This run uses the ASAP7 PDK with modified .lib files. The gates' delay, capacitance and power values were changed, so the results differ from those of the original ASAP7. The other PDK files (.lef, .gds, wire RC) are unchanged.

**config.mk**
```make
export PLATFORM = asap7
export DESIGN_NAME = pga_autocal_flat
export DESIGN_NICKNAME = d
export VERILOG_FILES = /design/src/rtl/pga_autocal_if.sv /design/src/rtl/pga_autocal.sv /design/src/flat_wrapper.sv
export SDC_FILE = /design/constraint.sdc
export NUM_CORES = 1
export LEC_CHECK = 0
export ABC_CLOCK_PERIOD_IN_PS = 1010
export BUFFER_PORTS_ARGS = -buffer_cell BUFx2_ASAP7_75t_R
export CELL_PAD_IN_SITES_DETAIL_PLACEMENT = 0
export CELL_PAD_IN_SITES_GLOBAL_PLACEMENT = 1
export CORE_MARGIN = 3
export CORE_UTILIZATION = 25
export CORNER = TC
export CTS_CLUSTER_SIZE = 14
export DETAILED_ROUTE_END_ITERATION = 12
export PLACE_DENSITY_LB_ADDON = 0.1
export SYNTH_ARGS = -nofsm -noshare
export SYNTH_HDL_FRONTEND = slang
export SYNTH_SLANG_ARGS = --single-unit
export TC_NLDM_LIB_FILES = /design/modified/asap7sc7p5t_AO_RVT_TT_nldm_211120.lib /design/modified/asap7sc7p5t_INVBUF_RVT_TT_nldm_220122.lib /design/modified/asap7sc7p5t_OA_RVT_TT_nldm_211120.lib /design/modified/asap7sc7p5t_SIMPLE_RVT_TT_nldm_211120.lib /design/modified/asap7sc7p5t_SEQ_RVT_TT_nldm_220123.lib
```
**constraint.sdc**
```tcl
# times in ps, capacitances in fF
create_clock -name clk50 -period 1010 [get_ports clk50]
set_clock_uncertainty 5 [all_clocks]
set_input_delay 50.5 -clock clk50 [delete_from_list [all_inputs] [get_ports clk50]]
set_output_delay 50.5 -clock clk50 [all_outputs]
set_load 1 [all_outputs]
```
**src/rtl/pga_autocal_if.sv**
```systemverilog
// ---------------------------------------------------------------------------
// pga_autocal_if -- command bus between the auto-calibration sequencer and
// the downstream PGA serial controller.
//
// Signals
//   set_measure, set_vos, set_gain  command strobes (sequencer -> controller)
//   offset [4:0]                    offset value accompanying set_vos
//   gain   [3:0]                    gain value accompanying set_gain
//   op_complete                     completion level (controller -> sequencer),
//                                   asynchronous to the sequencer clock
//
// Modports
//   master  the sequencer (drives strobes and data, reads op_complete)
//   slave   the serial controller
// ---------------------------------------------------------------------------
interface pga_autocal_if;
  logic       set_measure;
  logic       set_vos;
  logic       set_gain;
  logic [4:0] offset;
  logic [3:0] gain;
  logic       op_complete;

  modport master (
    output set_measure, set_vos, set_gain, offset, gain,
    input  op_complete
  );

  modport slave (
    input  set_measure, set_vos, set_gain, offset, gain,
    output op_complete
  );
endinterface

```
**src/rtl/pga_autocal.sv**
```systemverilog
// ---------------------------------------------------------------------------
// pga_autocal -- PGA input-offset auto-calibration sequencer.
//
// On an accepted start the block issues set_measure, resolves a 5-bit offset
// by successive approximation (MSB first, one set_vos trial per bit, settle,
// then sample the comparator), writes the resolved offset with a final
// set_vos, applies the gain latched at start with set_gain, and pulses done.
// Every command uses a four-phase handshake against op_complete.
//
// Parameters
//   SETTLE_CYCLES   clk50 cycles waited after each trial write before sampling
//   TIMEOUT_CYCLES  clk50 cycles allowed per command handshake
//
// Ports
//   clk50        system clock
//   wb_rst       asynchronous active-high reset
//   start        one-cycle calibration request (accepted only when idle)
//   gain_in      gain to apply after calibration, latched on accepted start
//   cmp_in       asynchronous comparator; 1 = trial offset not too high
//   pga          command bus to the PGA serial controller (master side)
//   busy         high from start acceptance until done or error
//   done         one-cycle pulse on successful completion
//   error        sticky timeout flag, cleared by the next accepted start
//   cal_offset   calibrated offset, updated as done pulses
//
// Configuration
//   PGA_AUTOCAL_TIMEOUT_EN  when defined, a handshake wait lasting
//                           TIMEOUT_CYCLES aborts the run through ERR and sets
//                           error. When undefined, waits are unbounded and
//                           error stays 0.
// ---------------------------------------------------------------------------
module pga_autocal #(
  parameter int SETTLE_CYCLES  = 250,
  parameter int TIMEOUT_CYCLES = 4096
) (
  input  logic                 clk50,
  input  logic                 wb_rst,
  input  logic                 start,
  input  logic [3:0]           gain_in,
  input  logic                 cmp_in,
  pga_autocal_if.master        pga,
  output logic                 busy,
  output logic                 done,
  output logic                 error,
  output logic [4:0]           cal_offset
);

  // One counter serves both the settle delay and the handshake timeout; the
  // two never run at the same time.
  localparam int CNT_MAX = (SETTLE_CYCLES > TIMEOUT_CYCLES) ? SETTLE_CYCLES : TIMEOUT_CYCLES;
  localparam int CNT_W   = $clog2(CNT_MAX + 1);
  localparam logic [CNT_W-1:0] SETTLE_LAST = CNT_W'(SETTLE_CYCLES - 1);
`ifdef PGA_AUTOCAL_TIMEOUT_EN
  localparam logic [CNT_W-1:0] TIMEOUT_LAST = CNT_W'(TIMEOUT_CYCLES - 1);
`endif

  typedef enum logic [3:0] {
    IDLE, MEAS, TRIAL, SETTLE, SAMPLE, FINAL, GAIN, DONE, ERR
  } state_t;

  // HOLD: strobe high, waiting for op_complete=1.
  // RELEASE: strobe low, waiting for op_complete=0.
  typedef enum logic {PH_HOLD, PH_RELEASE} phase_t;

  state_t           state, state_n;
  phase_t           phase, phase_n;
  logic [1:0]       cmp_sync, opc_sync;
  logic             cmp_s, opc_s;
  logic [CNT_W-1:0] cnt;
  logic             count_en;
  logic             cmd_state;
  logic [4:0]       trial;
  logic [2:0]       idx;
  logic [4:0]       offset_r;
  logic [3:0]       gain_r;
  logic             error_r;
  logic [4:0]       bit_now, bit_next, trial_new;

  // -------------------------------------------------------------------------
  // Input synchronizers
  // -------------------------------------------------------------------------
  always_ff @(posedge clk50 or posedge wb_rst) begin
    if (wb_rst) begin
      cmp_sync <= 2'b00;
      opc_sync <= 2'b00;
    end else begin
      // NOTE: non-blocking assignments make each stage capture the previous
      // stage's old value; blocking ones would collapse the two-flop chain.
      cmp_sync <= {cmp_sync[0], cmp_in};
      opc_sync <= {opc_sync[0], pga.op_complete};
    end
  end

  assign cmp_s = cmp_sync[1];
  assign opc_s = opc_sync[1];

  assign cmd_state = (state == MEAS) || (state == TRIAL) ||
                     (state == FINAL) || (state == GAIN);

  // -------------------------------------------------------------------------
  // FSM state register
  // -------------------------------------------------------------------------
  always_ff @(posedge clk50 or posedge wb_rst) begin
    if (wb_rst) begin
      state <= IDLE;
      phase <= PH_HOLD;
    end else begin
      state <= state_n;
      phase <= phase_n;
    end
  end

  // -------------------------------------------------------------------------
  // FSM next state
  // -------------------------------------------------------------------------
  always_comb begin
    // NOTE: every output of this block gets a default first, so no path can
    // leave it unassigned and infer a latch.
    state_n = state;
    phase_n = phase;

    if (cmd_state) begin
      if (phase == PH_HOLD) begin
        if (opc_s) phase_n = PH_RELEASE;
      end else if (!opc_s) begin
        // Handshake closed: controller has dropped op_complete again.
        phase_n = PH_HOLD;
        if (state == MEAS)       state_n = TRIAL;
        else if (state == TRIAL) state_n = SETTLE;
        else if (state == FINAL) state_n = GAIN;
        else                     state_n = DONE;
      end
    end else begin
      unique case (state)
        IDLE:    if (start) state_n = MEAS;
        SETTLE:  if (cnt == SETTLE_LAST) state_n = SAMPLE;
        SAMPLE:  state_n = (idx == 3'd0) ? FINAL : TRIAL;
        DONE:    state_n = IDLE;
        ERR:     state_n = IDLE;
        default: state_n = IDLE;
      endcase
    end

`ifdef PGA_AUTOCAL_TIMEOUT_EN
    // The counter spans both handshake phases of one command.
    if (cmd_state && (cnt == TIMEOUT_LAST)) begin
      state_n = ERR;
      phase_n = PH_HOLD;
    end
`endif
  end

  // -------------------------------------------------------------------------
  // Settle / timeout counter: cleared on every state change, so it restarts
  // at each strobe rise and at SETTLE entry.
  // -------------------------------------------------------------------------
`ifdef PGA_AUTOCAL_TIMEOUT_EN
  assign count_en = (state == SETTLE) || cmd_state;
`else
  assign count_en = (state == SETTLE);
`endif

  always_ff @(posedge clk50 or posedge wb_rst) begin
    if (wb_rst)                 cnt <= '0;
    else if (state_n != state)  cnt <= '0;
    else if (count_en)          cnt <= cnt + 1'b1;
  end

  // -------------------------------------------------------------------------
  // Successive-approximation datapath
  // -------------------------------------------------------------------------
  assign bit_now   = 5'b00001 << idx;
  assign bit_next  = 5'b00001 << (idx - 3'd1);
  assign trial_new = cmp_s ? (trial | bit_now) : trial;

  always_ff @(posedge clk50 or posedge wb_rst) begin
    if (wb_rst) begin
      trial      <= '0;
      idx        <= '0;
      offset_r   <= '0;
      gain_r     <= '0;
      cal_offset <= '0;
      error_r    <= 1'b0;
    end else begin
      if (state == IDLE && start) begin
        trial   <= '0;
        idx     <= 3'd4;
        gain_r  <= gain_in;
        error_r <= 1'b0;
      end

      // First trial value is set up before TRIAL is entered so offset is
      // already stable when set_vos rises.
      if (state == MEAS && state_n == TRIAL) offset_r <= 5'b10000;

      if (state == SAMPLE) begin
        trial <= trial_new;
        if (idx != 3'd0) begin
          idx      <= idx - 3'd1;
          offset_r <= trial_new | bit_next;
        end else begin
          offset_r <= trial_new;
        end
      end

      if (state == GAIN && state_n == DONE) cal_offset <= trial;

`ifdef PGA_AUTOCAL_TIMEOUT_EN
      if (state != ERR && state_n == ERR) error_r <= 1'b1;
`endif
    end
  end

  // -------------------------------------------------------------------------
  // Outputs
  // -------------------------------------------------------------------------
  // Strobes decode from registered state, so at most one is high and all
  // drop the instant reset asserts.
  assign pga.set_measure = (state == MEAS)  && (phase == PH_HOLD);
  assign pga.set_vos     = ((state == TRIAL) || (state == FINAL)) && (phase == PH_HOLD);
  assign pga.set_gain    = (state == GAIN)  && (phase == PH_HOLD);
  assign pga.offset      = offset_r;
  assign pga.gain        = gain_r;

  assign busy  = cmd_state || (state == SETTLE) || (state == SAMPLE);
  assign done  = (state == DONE);
  assign error = error_r;

endmodule

```
**src/flat_wrapper.sv**
```systemverilog
// flat-port wrapper written by rule: the top's interface ports become plain ports
module pga_autocal_flat 
#(
  parameter int SETTLE_CYCLES  = 250,
  parameter int TIMEOUT_CYCLES = 4096
)
  (clk50, wb_rst, start, gain_in, cmp_in, busy, done, error, cal_offset, pga_set_measure, pga_set_vos, pga_set_gain, pga_offset, pga_gain, pga_op_complete);
  pga_autocal_if pga_i ();
  input  logic clk50;
  input  logic wb_rst;
  input  logic start;
  input  logic [3:0] gain_in;
  input  logic cmp_in;
  output logic busy;
  output logic done;
  output logic error;
  output logic [4:0] cal_offset;
  output wire logic [$bits(pga_i.set_measure)-1:0] pga_set_measure;
  output wire logic [$bits(pga_i.set_vos)-1:0] pga_set_vos;
  output wire logic [$bits(pga_i.set_gain)-1:0] pga_set_gain;
  output wire logic [$bits(pga_i.offset)-1:0] pga_offset;
  output wire logic [$bits(pga_i.gain)-1:0] pga_gain;
  input wire logic [$bits(pga_i.op_complete)-1:0] pga_op_complete;
  assign pga_set_measure = pga_i.set_measure;
  assign pga_set_vos = pga_i.set_vos;
  assign pga_set_gain = pga_i.set_gain;
  assign pga_offset = pga_i.offset;
  assign pga_gain = pga_i.gain;
  assign pga_i.op_complete = pga_op_complete;
  pga_autocal #(.SETTLE_CYCLES(SETTLE_CYCLES), .TIMEOUT_CYCLES(TIMEOUT_CYCLES)) u_core (.clk50(clk50), .wb_rst(wb_rst), .start(start), .gain_in(gain_in), .cmp_in(cmp_in), .pga(pga_i), .busy(busy), .done(done), .error(error), .cal_offset(cal_offset));
endmodule
```
**asap7_excerpts/config.mk**
```make
# From asap7/config.mk (excerpt)
# A value set with ?= is a default, which the design's own settings replace.
export DONT_USE_CELLS          = *x1p*_ASAP7* *xp*_ASAP7*
export DONT_USE_CELLS          += SDF* ICG*
export MIN_ROUTING_LAYER       ?= M2
export MIN_CLK_ROUTING_LAYER   ?= M4
export MAX_ROUTING_LAYER       ?= M7
```
**asap7_excerpts/tech.lef**
```lef
# From asap7/lef/asap7_tech_1x_201209.lef (excerpt)
LAYER M2
  TYPE ROUTING ;
  DIRECTION HORIZONTAL ;
  WIDTH 0.018 ;
  PITCH 0.045 0.036 ;
END M2
LAYER M3
  TYPE ROUTING ;
  DIRECTION VERTICAL ;
  PITCH 0.036 ;
  WIDTH 0.018 ;
END M3
LAYER M4
  TYPE ROUTING ;
  DIRECTION HORIZONTAL ;
  PITCH 0.048 ;
  WIDTH 0.024 ;
END M4
LAYER M5
  TYPE ROUTING ;
  DIRECTION VERTICAL ;
  PITCH 0.048 ;
  WIDTH 0.024 ;
END M5
LAYER M6
  TYPE ROUTING ;
  DIRECTION HORIZONTAL ;
  PITCH 0.064 ;
  WIDTH 0.032 ;
END M6
LAYER M7
  TYPE ROUTING ;
  DIRECTION VERTICAL ;
  PITCH 0.064 ;
  WIDTH 0.032 ;
  TYPE ROUTING ;
  DIRECTION VERTICAL ;
END M7
# From asap7/lef/asap7sc7p5t_28_R_1x_220121a.lef (excerpt)
SITE asap7sc7p5t
  CLASS CORE ;
  SIZE 0.054 BY 0.270 ;
END asap7sc7p5t
```
**asap7_excerpts/setRC.tcl**
```tcl
# From asap7/setRC.tcl (excerpt)
# kohm/um and fF/um, for estimates until the routed wires are extracted.
set_layer_rc -layer M2 -resistance 4.62311E-02 -capacitance 1.84542E-01
set_layer_rc -layer M3 -resistance 3.63251E-02 -capacitance 1.53955E-01
set_layer_rc -layer M4 -resistance 2.03083E-02 -capacitance 1.89434E-01
set_layer_rc -layer M5 -resistance 1.93005E-02 -capacitance 1.71593E-01
set_layer_rc -layer M6 -resistance 1.18619E-02 -capacitance 1.76146E-01
set_layer_rc -layer M7 -resistance 1.25311E-02 -capacitance 1.47030E-01
set_wire_rc -signal -resistance 3.23151E-02 -capacitance 1.73323E-01
set_wire_rc -clock -resistance 5.13971E-02 -capacitance 1.44549E-01
```
**asap7_excerpts/modified/cells.lib**
```liberty
/* modified .lib (not the original values) */
/* Excerpt of the modified library that the flow read. Cells: for some kinds of gate, the type with
   the most instances after synthesis of run 1. Some cells of the worst setup path after synthesis
   of run 1 are included. Delay tables are given for some arcs of that path, cut to the rows and
   columns near its slews and loads. Where several tables fit an arc's edges, the slowest sets its
   delay; tables that set no delay on this path are left out. The other tables are samples, cut to
   their first index points. All files have the units and conditions of the first. Other cells,
   attributes and tables are omitted. */
/* /design/modified/asap7sc7p5t_AO_RVT_TT_nldm_211120.lib (modified) */
library (asap7sc7p5t_AO_RVT_TT_nldm_211120) {
  delay_model : table_lookup;
  capacitive_load_unit (1,ff);
  leakage_power_unit : "1pW";
  time_unit : "1ps";
  voltage_unit : "1V";
  nom_voltage : 0.7;
  lu_table_template (delay_template_7x7_x1) {
    variable_1 : input_net_transition;
    variable_2 : total_output_net_capacitance;
  }
  cell (AO21x1_ASAP7_75t_R) {
    area : 0.08748;
    leakage_power () {
      value : 95.8531;
    }
    pin (Y) {
      direction : output;
      function : "(A1 * A2) + (B)";
      max_capacitance : 46.08;
      timing () {
        related_pin : "A1";
        timing_sense : positive_unate;
        timing_type : combinational;
        cell_rise (delay_template_7x7_x1) {
          index_1 ("5, 10");
          index_2 ("0.72, 1.44");
          values ( \
            "22.5502, 26.9762", \
            "24.0486, 28.4725" \
          );
        }
      }
    }
    pin (A1) {
      direction : input;
      capacitance : 0.689471;
      rise_capacitance : 0.689471;
      fall_capacitance : 0.678874;
    }
    pin (A2) {
      direction : input;
      capacitance : 0.706825;
      rise_capacitance : 0.706825;
      fall_capacitance : 0.706316;
    }
    pin (B) {
      direction : input;
      capacitance : 0.707714;
      rise_capacitance : 0.699992;
      fall_capacitance : 0.707714;
    }
  }
}
/* /design/modified/asap7sc7p5t_INVBUF_RVT_TT_nldm_220122.lib (modified) */
library (asap7sc7p5t_INVBUF_RVT_TT_nldm_211120) {
  lu_table_template (delay_template_7x7_x1) {
    variable_1 : input_net_transition;
    variable_2 : total_output_net_capacitance;
  }
  power_lut_template (power_template_7x7_x1) {
    variable_1 : input_transition_time;
    variable_2 : total_output_net_capacitance;
  }
  cell (BUFx3_ASAP7_75t_R) {
    area : 0.08748;
    pin (Y) {
      direction : output;
      function : "A";
      max_capacitance : 92.16;
      timing () {
        related_pin : "A";
        timing_sense : positive_unate;
        timing_type : combinational;
        cell_fall (delay_template_7x7_x1) {
          index_1 ("20, 40, 80");
          index_2 ("2.88, 5.76, 11.52");
          values ( \
            "37.5664, 43.3578, 53.438", \
            "47.3643, 53.3477, 63.7287", \
            "60.9268, 67.2593, 77.9954" \
          );
        }
      }
    }
    pin (A) {
      direction : input;
      capacitance : 0.566631;
      rise_capacitance : 0.566631;
      fall_capacitance : 0.566609;
    }
  }
  cell (BUFx4f_ASAP7_75t_R) {
    area : 0.11664;
    pin (Y) {
      direction : output;
      function : "A";
      max_capacitance : 184.32;
      timing () {
        related_pin : "A";
        timing_sense : positive_unate;
        timing_type : combinational;
        cell_fall (delay_template_7x7_x1) {
          index_1 ("10, 20, 40");
          index_2 ("2.88, 5.76, 11.52");
          values ( \
            "30.0207, 34.5636, 42.6555", \
            "35.5585, 40.2082, 48.2802", \
            "45.1797, 50.039, 58.2636" \
          );
        }
      }
    }
    pin (A) {
      direction : input;
      capacitance : 0.903771;
      rise_capacitance : 0.903771;
      fall_capacitance : 0.903375;
    }
  }
  cell (BUFx6f_ASAP7_75t_R) {
    area : 0.1458;
    leakage_power () {
      value : 392.901;
    }
    pin (Y) {
      direction : output;
      function : "A";
      max_capacitance : 184.32;
    }
    pin (A) {
      direction : input;
      capacitance : 1.08258;
      rise_capacitance : 1.08152;
      fall_capacitance : 1.08258;
    }
  }
  cell (INVx1_ASAP7_75t_R) {
    area : 0.04374;
    leakage_power () {
      value : 52.182;
    }
    pin (Y) {
      direction : output;
      function : "!A";
      max_capacitance : 46.08;
      timing () {
        related_pin : "A";
        timing_sense : negative_unate;
        timing_type : combinational;
        cell_rise (delay_template_7x7_x1) {
          index_1 ("5, 10, 20");
          index_2 ("0.72, 1.44, 2.88");
          values ( \
            "9.4628, 13.4825, 21.3384", \
            "11.9181, 15.9138, 23.7187", \
            "15.8827, 20.918, 28.9955" \
          );
        }
      }
      internal_power () {
        related_pin : "A";
        rise_power (power_template_7x7_x1) {
          index_1 ("5, 10, 20");
          index_2 ("0.72, 1.44, 2.88");
          values ( \
            "0.0838874, 0.0860823, 0.0875651", \
            "0.0802035, 0.0822742, 0.0829083", \
            "0.0789118, 0.0802208, 0.0828228" \
          );
        }
      }
    }
    pin (A) {
      direction : input;
      capacitance : 0.762511;
      rise_capacitance : 0.762511;
      fall_capacitance : 0.762166;
    }
  }
}
/* /design/modified/asap7sc7p5t_OA_RVT_TT_nldm_211120.lib (modified) */
library (asap7sc7p5t_OA_RVT_TT_nldm_211120) {
  lu_table_template (delay_template_7x7_x1) {
    variable_1 : input_net_transition;
    variable_2 : total_output_net_capacitance;
  }
  power_lut_template (power_template_7x7_x1) {
    variable_1 : input_transition_time;
    variable_2 : total_output_net_capacitance;
  }
  cell (OA21x2_ASAP7_75t_R) {
    area : 0.10206;
    leakage_power () {
      value : 234.725;
    }
    pin (Y) {
      direction : output;
      function : "(A1 * B) + (A2 * B)";
      max_capacitance : 92.16;
      timing () {
        related_pin : "A1";
        timing_sense : positive_unate;
        timing_type : combinational;
        cell_rise (delay_template_7x7_x1) {
          index_1 ("5, 10");
          index_2 ("1.44, 2.88, 5.76");
          values ( \
            "30.5006, 35.8334, 45.0893", \
            "32.6998, 38.029, 47.2735" \
          );
        }
      }
      internal_power () {
        related_pin : "B";
        when : "(!A1 * A2)";
        rise_power (power_template_7x7_x1) {
          index_1 ("5, 10, 20");
          index_2 ("1.44, 2.88, 5.76");
          values ( \
            "0.14932, 0.156536, 0.163857", \
            "0.146137, 0.153135, 0.160643", \
            "0.142539, 0.145779, 0.153933" \
          );
        }
      }
    }
    pin (A1) {
      direction : input;
      capacitance : 0.477028;
      rise_capacitance : 0.470545;
      fall_capacitance : 0.477028;
    }
    pin (A2) {
      direction : input;
      capacitance : 0.503006;
      rise_capacitance : 0.502175;
      fall_capacitance : 0.503006;
    }
    pin (B) {
      direction : input;
      capacitance : 0.492482;
      rise_capacitance : 0.492482;
      fall_capacitance : 0.485995;
    }
  }
}
/* /design/modified/asap7sc7p5t_SIMPLE_RVT_TT_nldm_211120.lib (modified) */
library (asap7sc7p5t_SIMPLE_RVT_TT_nldm_211120) {
  lu_table_template (delay_template_7x7_x1) {
    variable_1 : input_net_transition;
    variable_2 : total_output_net_capacitance;
  }
  cell (AND2x4_ASAP7_75t_R) {
    area : 0.1458;
    pin (Y) {
      direction : output;
      function : "(A * B)";
      max_capacitance : 184.32;
      timing () {
        related_pin : "B";
        timing_sense : positive_unate;
        timing_type : combinational;
        cell_rise (delay_template_7x7_x1) {
          index_1 ("5, 10, 20, 40");
          index_2 ("2.88, 5.76, 11.52");
          values ( \
            "32.8691, 39.192, 50.239", \
            "35.5149, 41.816, 52.8713", \
            "41.1437, 47.4288, 58.4823", \
            "49.7598, 56.2023, 67.433" \
          );
        }
      }
    }
    pin (A) {
      direction : input;
      capacitance : 0.961451;
      rise_capacitance : 0.961451;
      fall_capacitance : 0.940132;
    }
    pin (B) {
      direction : input;
      capacitance : 0.927232;
      rise_capacitance : 0.926323;
      fall_capacitance : 0.927232;
    }
  }
  cell (AND3x1_ASAP7_75t_R) {
    area : 0.08748;
    leakage_power () {
      value : 97.7372;
    }
    pin (Y) {
      direction : output;
      function : "(A * B * C)";
      max_capacitance : 46.08;
    }
    pin (A) {
      direction : input;
      capacitance : 0.55437;
      rise_capacitance : 0.553756;
      fall_capacitance : 0.55437;
    }
    pin (B) {
      direction : input;
      capacitance : 0.519834;
      rise_capacitance : 0.519834;
      fall_capacitance : 0.508635;
    }
    pin (C) {
      direction : input;
      capacitance : 0.519153;
      rise_capacitance : 0.519153;
      fall_capacitance : 0.50692;
    }
  }
  cell (NAND2x1_ASAP7_75t_R) {
    area : 0.08748;
    leakage_power () {
      value : 65.6896;
    }
    pin (Y) {
      direction : output;
      function : "(!A) + (!B)";
      max_capacitance : 46.08;
      timing () {
        related_pin : "A";
        timing_sense : negative_unate;
        timing_type : combinational;
        cell_rise (delay_template_7x7_x1) {
          index_1 ("5, 10");
          index_2 ("0.72, 1.44, 2.88");
          values ( \
            "10.9997, 14.1418, 20.2702", \
            "12.818, 16.0632, 22.1712" \
          );
        }
      }
    }
    pin (A) {
      direction : input;
      capacitance : 1.01989;
      rise_capacitance : 1.01989;
      fall_capacitance : 0.98259;
    }
    pin (B) {
      direction : input;
      capacitance : 1.02004;
      rise_capacitance : 1.01851;
      fall_capacitance : 1.02004;
    }
  }
  cell (NOR2x1_ASAP7_75t_R) {
    area : 0.08748;
    leakage_power () {
      value : 73.0359;
    }
    pin (Y) {
      direction : output;
      function : "(!A * !B)";
      max_capacitance : 46.08;
      timing () {
        related_pin : "A";
        timing_sense : negative_unate;
        timing_type : combinational;
        cell_rise (delay_template_7x7_x1) {
          index_1 ("5, 10");
          index_2 ("0.72, 1.44");
          values ( \
            "9.21118, 11.9957", \
            "10.7035, 13.51" \
          );
        }
      }
    }
    pin (A) {
      direction : input;
      capacitance : 0.851156;
      rise_capacitance : 0.819182;
      fall_capacitance : 0.851156;
    }
    pin (B) {
      direction : input;
      capacitance : 0.864603;
      rise_capacitance : 0.864603;
      fall_capacitance : 0.862503;
    }
  }
  cell (OR2x4_ASAP7_75t_R) {
    area : 0.11664;
    pin (Y) {
      direction : output;
      function : "(A) + (B)";
      max_capacitance : 184.32;
      timing () {
        related_pin : "A";
        timing_sense : positive_unate;
        timing_type : combinational;
        cell_fall (delay_template_7x7_x1) {
          index_1 ("20, 40");
          index_2 ("2.88, 5.76");
          values ( \
            "49.5893, 55.0538", \
            "56.5308, 61.9526" \
          );
        }
      }
    }
    pin (A) {
      direction : input;
      capacitance : 0.434663;
      rise_capacitance : 0.424163;
      fall_capacitance : 0.434663;
    }
    pin (B) {
      direction : input;
      capacitance : 0.44716;
      rise_capacitance : 0.44716;
      fall_capacitance : 0.446974;
    }
  }
  cell (OR3x1_ASAP7_75t_R) {
    area : 0.08748;
    leakage_power () {
      value : 84.9564;
    }
    pin (Y) {
      direction : output;
      function : "(A) + (B) + (C)";
      max_capacitance : 46.08;
    }
    pin (A) {
      direction : input;
      capacitance : 0.508698;
      rise_capacitance : 0.508698;
      fall_capacitance : 0.506894;
    }
    pin (B) {
      direction : input;
      capacitance : 0.475633;
      rise_capacitance : 0.465899;
      fall_capacitance : 0.475633;
    }
    pin (C) {
      direction : input;
      capacitance : 0.475879;
      rise_capacitance : 0.465237;
      fall_capacitance : 0.475879;
    }
  }
  cell (OR5x1_ASAP7_75t_R) {
    area : 0.11664;
    pin (Y) {
      direction : output;
      function : "(A) + (B) + (C) + (D) + (E)";
      max_capacitance : 46.08;
      timing () {
        related_pin : "D";
        timing_sense : positive_unate;
        timing_type : combinational;
        cell_fall (delay_template_7x7_x1) {
          index_1 ("10, 20");
          index_2 ("0.72, 1.44");
          values ( \
            "61.865, 67.999", \
            "64.5932, 70.703" \
          );
        }
      }
    }
    pin (A) {
      direction : input;
      capacitance : 0.444328;
      rise_capacitance : 0.444328;
      fall_capacitance : 0.443155;
    }
    pin (B) {
      direction : input;
      capacitance : 0.403914;
      rise_capacitance : 0.394014;
      fall_capacitance : 0.403914;
    }
    pin (C) {
      direction : input;
      capacitance : 0.402485;
      rise_capacitance : 0.392302;
      fall_capacitance : 0.402485;
    }
    pin (D) {
      direction : input;
      capacitance : 0.403027;
      rise_capacitance : 0.393055;
      fall_capacitance : 0.403027;
    }
    pin (E) {
      direction : input;
      capacitance : 0.435112;
      rise_capacitance : 0.424418;
      fall_capacitance : 0.435112;
    }
  }
  cell (TIEHIx1_ASAP7_75t_R) {
    area : 0.04374;
    leakage_power () {
      value : 0.920675;
    }
    pin (H) {
      direction : output;
      function : "1";
    }
  }
  cell (XOR2x2_ASAP7_75t_R) {
    area : 0.16038;
    leakage_power () {
      value : 162.721;
    }
    pin (Y) {
      direction : output;
      function : "(A * !B) + (!A * B)";
      max_capacitance : 92.16;
      timing () {
        related_pin : "B";
        timing_sense : negative_unate;
        timing_type : combinational;
        when : "A";
        cell_rise (delay_template_7x7_x1) {
          index_1 ("20, 40");
          index_2 ("1.44, 2.88");
          values ( \
            "47.5516, 52.3272", \
            "54.9558, 59.8142" \
          );
        }
      }
    }
    pin (A) {
      direction : input;
      capacitance : 0.782711;
      rise_capacitance : 0.713275;
      fall_capacitance : 0.782711;
    }
    pin (B) {
      direction : input;
      capacitance : 0.826226;
      rise_capacitance : 0.826226;
      fall_capacitance : 0.819686;
    }
  }
}
/* /design/modified/asap7sc7p5t_SEQ_RVT_TT_nldm_220123.lib (modified) */
library (asap7sc7p5t_SEQ_RVT_TT_nldm_220123) {
  lu_table_template (delay_template_7x7) {
    variable_1 : input_net_transition;
    variable_2 : total_output_net_capacitance;
  }
  power_lut_template (passive_power_template_7x1) {
    variable_1 : input_transition_time;
  }
  cell (DFFASRHQNx1_ASAP7_75t_R) {
    area : 0.37908;
    leakage_power () {
      value : 302.983;
    }
    pin (QN) {
      direction : output;
      function : "IQN";
      max_capacitance : 46.08;
      timing () {
        related_pin : "CLK";
        timing_sense : non_unate;
        timing_type : rising_edge;
        cell_fall (delay_template_7x7) {
          index_1 ("5, 10");
          index_2 ("1.44, 2.88");
          values ( \
            "73.8289, 85.3644", \
            "76.0195, 87.5607" \
          );
        }
      }
    }
    pin (CLK) {
      direction : input;
      capacitance : 0.41198;
      rise_capacitance : 0.41198;
      fall_capacitance : 0.410375;
      internal_power () {
        when : "(!D * !RESETN * !SETN * !QN)";
        rise_power (passive_power_template_7x1) {
          index_1 ("5, 10, 20");
          values ( \
            "0.242983, 0.240338, 0.235897" \
          );
        }
      }
    }
    pin (D) {
      direction : input;
      capacitance : 0.499894;
      rise_capacitance : 0.499894;
      fall_capacitance : 0.497292;
    }
    pin (RESETN) {
      direction : input;
      capacitance : 0.658413;
      rise_capacitance : 0.658413;
      fall_capacitance : 0.656218;
    }
    pin (SETN) {
      direction : input;
      capacitance : 0.960711;
      rise_capacitance : 0.958744;
      fall_capacitance : 0.960711;
    }
    ff (IQN,IQNN) {
      clear : "!SETN";
      clocked_on : "CLK";
      next_state : "!D";
      preset : "!RESETN";
    }
  }
}
```
Results with the modified .lib:
==> Cells and area after synthesis of run 1, for the excerpt's cell types <==
{ "synth_cell_usage": {"columns": ["lib_cell", "n", "area_um2"], "rows": [
  ["DFFASRHQNx1", 43, 16.300],
  ["INVx1", 30, 1.312],
  ["OR3x1", 15, 1.312],
  ["OA21x2", 13, 1.327],
  ["AND3x1", 12, 1.050],
  ["NAND2x1", 12, 1.050],
  ["AO21x1", 10, 0.875],
  ["XOR2x2", 7, 1.123],
  ["OR5x1", 6, 0.700],
  ["BUFx6f", 5, 0.729],
  ["NOR2x1", 5, 0.437],
  ["AND2x4", 4, 0.583],
  ["BUFx4f", 1, 0.117],
  ["OR2x4", 1, 0.117],
  ["BUFx3", 1, 0.087],
  ["TIEHIx1", 1, 0.044],
  ["other types (19)", 59, 6.809],
  ["total", 225, 33.971]
]} }

==> Slew, load and delay along the worst setup path after synthesis of run 1 <==
OpenSTA, ideal clock, no wires.
{ "synth_path_start": {"path_type": "register -> register", "launch_clock_arrival_ps": 0.0} }
{ "synth_arcs": {"columns": ["lib_cell", "pins", "edge_in_out", "input_slew_ps", "load_cap_fF", "arc_delay_ps"], "rows": [
  ["DFFASRHQNx1", "CLK to QN", "rise to fall", 0.0, 1.84, 74.9],
  ["BUFx4f", "A to Y", "fall to fall", 39.0, 7.67, 52.3],
  ["OR2x4", "A to Y", "fall to fall", 28.2, 1.73, 50.3],
  ["OR5x1", "D to Y", "fall to fall", 18.0, 0.57, 62.7],
  ["BUFx3", "A to Y", "fall to fall", 21.3, 4.27, 41.0],
  ["OR3x1", "C to Y", "fall to fall", 22.4, 1.71, 49.0],
  ["XOR2x2", "B to Y", "fall to rise", 26.0, 0.93, 48.1],
  ["AND2x4", "B to Y", "rise to rise", 13.6, 0.50, 32.4]
]} }
{ "synth_capture": {"t_arrival_ps": 410.5, "required_ps": 978.3, "path_slack_ps": 567.8} }

Results with the modified .lib:
==> results of run 1 <==
## cells by family after synthesis
family,after synthesis,share of synthesized area
DFF,43,0.480
buffers and inverters,40,0.0721
and+or+nand+nor,81,0.241
other,2,0.00258
xor gates and xnor gates,7,0.0330
AOI/OAI and AO/OA,52,0.172
## final timing paths
kind / from / endpoint / slack, ps / cells past startpoint
min: wb_rst / u_core.opc_sync[0]$_DFF_PP0_ / 10 / 2
max: u_core.state[2]$_DFF_PP0_ / pga_set_gain / 411 / 4
max reg2reg: u_core.state[2]$_DFF_PP0_ / u_core.cnt[12]$_DFFE_PP0P_ / 484 / 5
max in group asynchronous: wb_rst / u_core.pga.gain[1]$_DFFE_PP0P_ / 938 / 2
min in group clk50: cmp_in / u_core.cmp_sync[0]$_DFF_PP0_ / 10 / 3
min reg2reg: u_core.cmp_sync[0]$_DFF_PP0_ / u_core.cmp_sync[1]$_DFF_PP0_ / 57 / 1
## worst reg2reg max path: stages (launching register included)
cell         delay (ps)
DFFASRHQNx1         146
INVx1                99
OR5x1               100
OR5x1                77
XOR2x2               50
AND2x4               33
## sequential cells by signal, indices dropped and copies added, names as in the netlist
signal and count:
u_core.state 3, u_core.pga.offset 5, u_core.cnt 13, u_core.idx 3
u_core.phase 1, u_core.pga.gain 4, u_core.cmp_sync 2, u_core.trial 5
u_core.opc_sync 2, u_core.cal_offset 5
## per-layer routing
metal	routed length [µm]	GRT usage	vias to the layer above
M1	-	-	859
M3	338	0.0550	67
M6	0	0	0
M7	0	0	-
M2	321	0.0675	1284
M5	23	0.00874	0
M4	56	0.0160	17
## power by group through the flow
stage / registers (mW) / logic (mW) / clock network [mW]
final: 0.0734 / 0.0577 / 0.0203
after global routing: 0.0750 / 0.0620 / 0.0232
after floorplan: 0.0681 / 0.0591 / 0
after CTS: 0.0737 / 0.0587 / 0.0218
after detailed placement: 0.0752 / 0.0583 / 0
after global placement: 0.0753 / 0.0587 / 0
## cell type report
cell class              instances  area share
flip-flops and latches         43       0.407
well taps                      84      0.0612
tie cells                      44      0.0481
multi-input cells             140       0.378
repair buffers                 31      0.0564
clock buffers                   6      0.0146
inverters                      31      0.0346
## cell usage in the layout, fill, tap and decap left out
master       synthesis  layout
OR4x1                2       2
OAI21x1             12      12
TIELOx1              1       1
AND4x1               4       4
AND3x4               4       4
OAI22x1              3       3
OR2x2                4       4
XOR2x2               7       7
OR3x1               15      15
AND3x2               1       1
AO221x1              1       1
NAND2x1             12      12
DFFASRHQNx1         43      43
NOR2x1               5       5
AO33x2               1       1
INVx1               30      29
AND2x2               9       9
BUFx4                0       5
AO32x1               1       1
OR2x4                1       1
AND3x1              12      12
TIEHIx1              1      43
NAND2x2              1       1
OA211x2              4       4
AOI21x1              6       6
AND2x4               4       4
INVx2                1       2
OA31x2               1       1
AO21x1              10      10
BUFx2                2      32
OR5x1                6       6
OR4x2                1       1
OA21x2              13      13
## through the flow
step                instance area [µm²]  power (mW)  cells
global placement                   39.2       0.134    369
floorplan                          35.8       0.127    267
detailed placement                 39.2       0.134    369
global route                       40.0       0.160    379
CTS                                40.0       0.154    379
finish                             40.0       0.151    379
## timing repair
item	4_1_cts	5_1_grt
hold buffers	4	0
endpoints found under the hold margin	2	0
endpoints found under the setup margin	0	0
==> summary.txt, run 1 <==
Max-Cap Viols: 0
PostCTS Resize Cnt: 0
vias in the first global route: 2065
wire per inst: 1.95 µm
RSZ-0062 raised after global routing: no
crit-path cells: INVx1 -> AND3x1 -> AND2x2 -> BUFx2
detailed placement HPWL: 550 µm
global-route wire length before repair: 1150 µm
switching share of total power: 0.397
die area: 312 µm²
Die Width: 17.7 µm
later-pin clock latency in the skew report: 92 ps
First-pass DRT Iterations: 2
Area contributors post-synth: DFFASRHQNx1 48%, OAI21x1 4.1%, OA21x2 3.9%
Slew headroom: 0.229
Starting Density: 0.258
top cells by count, synth: 43 x DFFASRHQNx1, 30 x INVx1, 15 x OR3x1, 13 x OA21x2
HP Class: in2async
post-route clock period utilization: 0.594
Seq cells post-synth: 43
DR vias/cell: 5.88
count of final setup violators: 0
Register Area: 16.3 µm²
Most used DFF post-synth: DFFASRHQNx1
final hold viol count: 0
combinational fraction of design power: 0.381
footprint of the multi-input gates: 15.1 µm²
Post-Syn Area: 34.0 µm²
asr flop ratio synth: 1.00
Cell Pwr Density: 3780 nW/µm²
clk sinks: 43
core area: 132 µm²
Clock power frac: 0.134
largest net degree at the start of global routing: 44
Critical Path Slowest Stage Cell: DFFASRHQNx1
CTS tree: done
top-area cell type share of the netlist area: 0.480
final-stage net count: 305
Routability Congestion: 0.516
Longest Clk Path Bufs: 2
Seq pwr share: 0.485
FILL cells: 665
Post-route DRC: 0
Leak: 28.3 nW
Finished Core Util: 0.304
syn avg cell area: 0.151 µm²
Worst Path Arrival: 544 ps
post-route ant nets: 0
total grt overflow: 0
Tot GR Track Use: 0.0301
cts bufs inserted: 5
Synth Warn #: 1
Post-Route WL: 739 µm
status: completed
Netlist cell types: 35
Slew @ Worst Pin: 247 ps
layout cell share with drive strength beyond 1: 0.305
CP top delay family: simple AND/OR/NAND/NOR gates
worst-path fanout max: 15
Final Hold Slack: 9.83 ps
CP required: 955 ps
most common cell in the netlist: DFFASRHQNx1
sequential cell area fraction in the yosys report: 0.480
row count: 42
Die Y: 17.7 µm
slowest stage delay, CP: 144 ps
Mapped Cells: 225
critical path class: reg2out
final worst path period need: 599 ps
Psw: 0.0602 mW
TNS Setup: 0 ps
Ant. Diodes: 0
worst slack at placement: 483 ps
Pint: 0.0912 mW
Worst Slack Setup Final: 411 ps
maximum vdd ir drop: 0.726 mV
clock slew at reported path FFs: 33 ps
area leader, netlist: DFFASRHQNx1
Synth-to-Final Area Change: 17.9%
Buffers & Inverters on Critical Path: 2
H-tree Lvls: 2
Post-CTS Setup Repair Bufs: 0
clk root buf: BUFx4
Iter 0 DRT Violations: 66
crit path capture type: primary output
Fmax: 1670 MHz
total I/O pin count: 29
Setup crit start kind: flip-flop
via count: 2227
I/O Buffers: 27
Slew Limit Fails: 0
Power figures use the tool's default switching activity.
==> inputs of run 2 (changes only) <==
ABC_CLOCK_PERIOD_IN_PS = 520   (was 1010)
clock period = 520 ps   (was 1010 ps; I/O delays follow)
Results with the modified .lib:
==> run 2 against run 1 <==
First-iteration DRC count decreased by 38%. Wire length increased by 0.68%. Clock power increased to 3.1 times the previous value. Count of clock-buffer cells in the layout increased by 2. Sequential power increased by 89%. Register-to-register slack got worse by 460 ps. Via count increased by 3.7%.
==> summary.txt, run 2 (synthesis gave the netlist of run 1 again) <==
status: completed
CP required: 603 ps
Fmax: 2020 MHz
worst slack at placement: 34.9 ps
footprint of the multi-input gates: 15.1 µm²
Leak: 31.3 nW
wire length on M2: 320 µm
crit path capture type: flip-flop
total grt overflow: 0
Post-Route WL: 744 µm
clk root buf: BUFx4
WL M4: 49 µm
clock slew at reported path FFs: 40 ps
total I/O pin count: 29
post-route ant nets: 0
layout cell share with drive strength beyond 1: 0.346
detailed placement HPWL: 568 µm
via count: 2309
later-pin clock latency in the skew report: 93 ps
Max-Cap Viols: 0
core area: 132 µm²
maximum vdd ir drop: 1.42 mV
Slew headroom: 0.241
Synth-to-Final Area Change: 23.7%
final hold viol count: 0
Worst path most repeated cell: OA211x2
Largest Register: u_core.cnt
Longest Clk Path Bufs: 2
Register Area: 16.3 µm²
First-pass DRT Iterations: 2
count of final setup violators: 0
wire per inst: 1.88 µm
Buffers & Inverters on Critical Path: 0
Worst Path Arrival: 577 ps
Die Y: 17.7 µm
Die Width: 17.7 µm
RSZ-0062 raised after global routing: no
final-stage net count: 320
Cell Pwr Density: 7640 nW/µm²
largest net degree at the start of global routing: 44
number of cells on the critical path: 5
TNS Setup: 0 ps
post-route clock period utilization: 0.951
cts bufs inserted: 5
Critical Path Slowest Stage Cell: DFFASRHQNx1
most frequent cells in the layout: 43 x DFFASRHQNx1, 43 x TIEHIx1, 38 x BUFx2
max FFs per register: 13
H-tree Lvls: 2
final worst path period need: 494 ps
Setup crit start kind: flip-flop
reg2reg path depth: 5
I/O Buffers: 27
die area: 312 µm²
slowest stage delay, CP: 134 ps
M3 Wirelength: 354 µm
DR vias/cell: 5.83
r2r setup slk: 26 ps
Slew @ Worst Pin: 243 ps
HP Class: in2async
Routability Congestion: 0.486
FILL cells: 643
Worst Slack Setup Final: 25.6 ps
global-route wire length before repair: 1170 µm
CP top delay family: compound AO/OA/AOI/OAI gates
Tot GR Track Use: 0.0301
Ant. Diodes: 0
worst-path fanout max: 13
critical path class: reg2reg
crit-path cells: AND2x4 -> AO32x1 -> OA31x2 -> OA211x2 -> OA211x2
Post-route DRC: 0
vias in the first global route: 2121
CTS tree: done
row count: 42
clk sinks: 43
Slew Limit Fails: 0
Iter 0 DRT Violations: 41
Starting Density: 0.258
[run 2: path summary, 6_finish.rpt]
kind | from | to
max in group asynchronous | wb_rst | u_core.pga.gain[0]$_DFFE_PP0P_
setup reg to reg | u_core.state[0]$_DFF_PP0_ | u_core.cnt[2]$_DFFE_PP0P_
hold / removal | wb_rst | u_core.cnt[4]$_DFFE_PP0P_
min in group clk50 | start | u_core.trial[3]$_DFFE_PP0P_
hold reg to reg | u_core.cmp_sync[0]$_DFF_PP0_ | u_core.cmp_sync[1]$_DFF_PP0_
setup / recovery | u_core.state[0]$_DFF_PP0_ | u_core.cnt[2]$_DFFE_PP0P_
[run 2: cell type report]
cell class,count,share of cell area
clock buffers,8,0.0323
inverters,31,0.0330
multi-input cells,140,0.360
flip-flops and latches,43,0.388
well taps,84,0.0583
tie cells,44,0.0458
repair buffers,46,0.0826
[run 2: where the power goes]
part           leakage, nW  switching (mW)  internal, mW
Sequential            7.77          0.0300         0.109
Clock                 1.85          0.0328        0.0302
Combinational         21.7          0.0593        0.0597
[run 2: routing by layer]
metal,GRT usage,vias up,part of all wire
M6,0,0,0
M1,-,891,-
M5,0.00783,0,0.027
M3,0.0579,79,0.48
M2,0.0680,1320,0.43
M4,0.0127,19,0.066
M7,0,-,0
[run 2: worst reg2reg max path, stage by stage, from the launching register on]
cell	delay (ps)
DFFASRHQNx1	134
AND2x4	83
AO32x1	53
OA31x2	40
OA211x2	84
OA211x2	89
[run 2: metrics by stage]
step | hold slack [ps] | utilization | area, µm² | instances | power (mW)
global placement | 32.5 | 0.301 | 39.7 | 375 | 0.263
CTS | 4.94 | 0.318 | 41.9 | 394 | 0.326
floorplan | 7.82 | - | 35.8 | 267 | 0.247
detailed placement | 32.8 | 0.301 | 39.7 | 375 | 0.262
global route | 4.57 | 0.319 | 42.0 | 396 | 0.339
finish | 5.27 | 0.319 | 42.0 | 396 | 0.321
[run 2: timing repair]
item / CTS / global route
endpoints found under the hold margin: 49 / 0
hold buffers: 11 / 0
pin swaps: 0 / 0
resized for setup: 1 / 0
endpoints found under the setup margin: 1 / 1
setup buffers: 0 / 2
==> inputs of run 3 (changes only) <==
ABC_CLOCK_PERIOD_IN_PS = 470   (was 520)
clock period = 470 ps   (was 520 ps; I/O delays follow)
Results with the modified .lib:
==> run 3 against run 2 <==
Sequential cell count unchanged. Cell area increased by 4.1%. Largest power group is now combinational logic. Global-route usage increased by 0.069 points. Clock power decreased by 3.8%. Sequential share of layout area decreased by 1.5 points.
==> summary.txt, run 3 (synthesis gave the netlist of run 1 again) <==
status: completed
largest net degree at the start of global routing: 44
Post-Route WL: 774 µm
cts bufs inserted: 5
RR Startpoint: u_core.state[0]$_DFF_PP0_
Longest Clk Path Bufs: 2
final-stage net count: 339
later-pin clock latency in the skew report: 91 ps
I/O Buffers: 27
M3 Wirelength: 383 µm
most frequent cells in the layout: 43 x DFFASRHQNx1, 43 x TIEHIx1, 38 x BUFx2
post-route insts no fill: 415
crit-path cells: AND2x4 -> AO32x1 -> OA31x2 -> OA211x2 -> OA211x2
wire length on M2: 319 µm
clock slew at reported path FFs: 38 ps
post-route ant nets: 0
detailed placement HPWL: 601 µm
maximum vdd ir drop: 1.87 mV
H-tree Lvls: 2
Slew Limit Fails: 0
slowest stage delay, CP: 119 ps
RSZ-0062 raised after global routing: no
die area: 312 µm²
count of final setup violators: 0
Die Width: 17.7 µm
DR vias/cell: 5.64
WL M4: 52 µm
crit path capture type: flip-flop
global-route wire length before repair: 1200 µm
wire per inst: 1.87 µm
Leak: 34.4 nW
CTS tree: done
Max-Cap Viols: 0
reg2reg path depth: 5
Slew @ Worst Pin: 237 ps
Cell Pwr Density: 8240 nW/µm²
Iter 0 DRT Violations: 22
core area: 132 µm²
vias in the first global route: 2176
Slew headroom: 0.258
clk sinks: 43
CP required: 551 ps
max FFs per register: 13
Post-route DRC: 0
Fmax: 2170 MHz
total I/O pin count: 29
Worst Path Arrival: 543 ps
layout cell share with drive strength beyond 1: 0.384
Starting Density: 0.258
worst-path fanout max: 13
r2r endpoint: u_core.cnt[2]$_DFFE_PP0P_
FILL cells: 667
Worst path most repeated cell: OA211x2
Final Hold Slack: 5.47 ps
Critical Path Slowest Stage Cell: DFFASRHQNx1
row count: 42
First-pass DRT Iterations: 3
Die Y: 17.7 µm
final hold viol count: 0
clk root buf: BUFx4
Setup crit start kind: flip-flop
critical path class: reg2reg
Largest Register: u_core.cnt
Synth-to-Final Area Change: 28.8%
post-route clock period utilization: 0.982
footprint of the multi-input gates: 15.3 µm²
Tot GR Track Use: 0.0308
final worst path period need: 461 ps
placed insts: 393
total grt overflow: 0
HP Class: in2async
Routability Congestion: 0.503
Ant. Diodes: 0
r2r setup slk: 9 ps
via count: 2339
Register Area: 16.3 µm²
## run 3: cell types whose count changed in the layout (fill, tap and decap cells not counted)
cell	delta
BUFx16f	-1
AND2x2	-1
AND3x4	+1
AND2x4	+1
BUFx6f	+2
BUFx3	+18
AND3x2	-1
## run 3: cell type report
class	instances	area share
multi-input cells	140	0.350
flip-flops and latches	43	0.373
repair buffers	65	0.120
tie cells	44	0.0440
well taps	84	0.0560
clock buffers	8	0.0253
inverters	31	0.0317
## run 3: how the worst max path moves through the flow
stage	from	endpoint	slack [ps]
final	u_core.state[0]$_DFF_PP0_	u_core.cnt[2]$_DFFE_PP0P_	9
after global placement	u_core.state[0]$_DFF_PP0_	u_core.cnt[2]$_DFFE_PP0P_	23
after global routing	u_core.state[0]$_DFF_PP0_	pga_set_vos	0.6
after detailed placement	u_core.state[1]$_DFF_PP0_	u_core.cnt[12]$_DFFE_PP0P_	21
after CTS	u_core.state[2]$_DFF_PP0_	pga_set_gain	-2
after floorplan	u_core.state[0]$_DFF_PP0_	u_core.cnt[7]$_DFFE_PP0P_	28
## run 3: stage by stage
| stage | total power [mW] | setup TNS [ps] | area (µm²) | setup slack, ps | utilization |
|---|---|---|---|---|---|
| after floorplan | 0.273 | 0 | 35.8 | 27.8 | - |
| after global placement | 0.304 | 0 | 41.3 | 23.3 | 0.313 |
| after detailed placement | 0.303 | 0 | 41.3 | 20.6 | 0.313 |
| after CTS | 0.364 | -4.32 | 43.4 | -2.17 | 0.329 |
| after global routing | 0.379 | 0 | 43.7 | 0.616 | 0.332 |
| final | 0.360 | 0 | 43.7 | 8.50 | 0.332 |
## run 3: critical path, delay by kind of cell (launching register included)
family | cells | cell delay (ps)
and+or+nand+nor | 1 | 69
AOI/OAI and AO/OA | 4 | 261
DFF | 1 | 119
## run 3: metal layers
layer	global-route usage	vias up	part of all wire
M1	-	929	-
M2	0.0652	1324	0.41
M3	0.0633	67	0.49
M4	0.0127	19	0.067
M5	0.00783	0	0.023
M6	0	0	0
M7	0	-	0
## run 3: power by group
part | internal (mW) | switching [mW] | leakage [nW]
combinational | 0.0755 | 0.0784 | 25.2
clock | 0.0262 | 0.0345 | 1.42
sequential | 0.121 | 0.0253 | 7.77
## run 3: repair_timing
action,CTS,global route
setup endpoints to repair,1,2
resized for setup,1,5
hold buffers,11,0
setup buffers,2,2
endpoints found under the hold margin,49,0
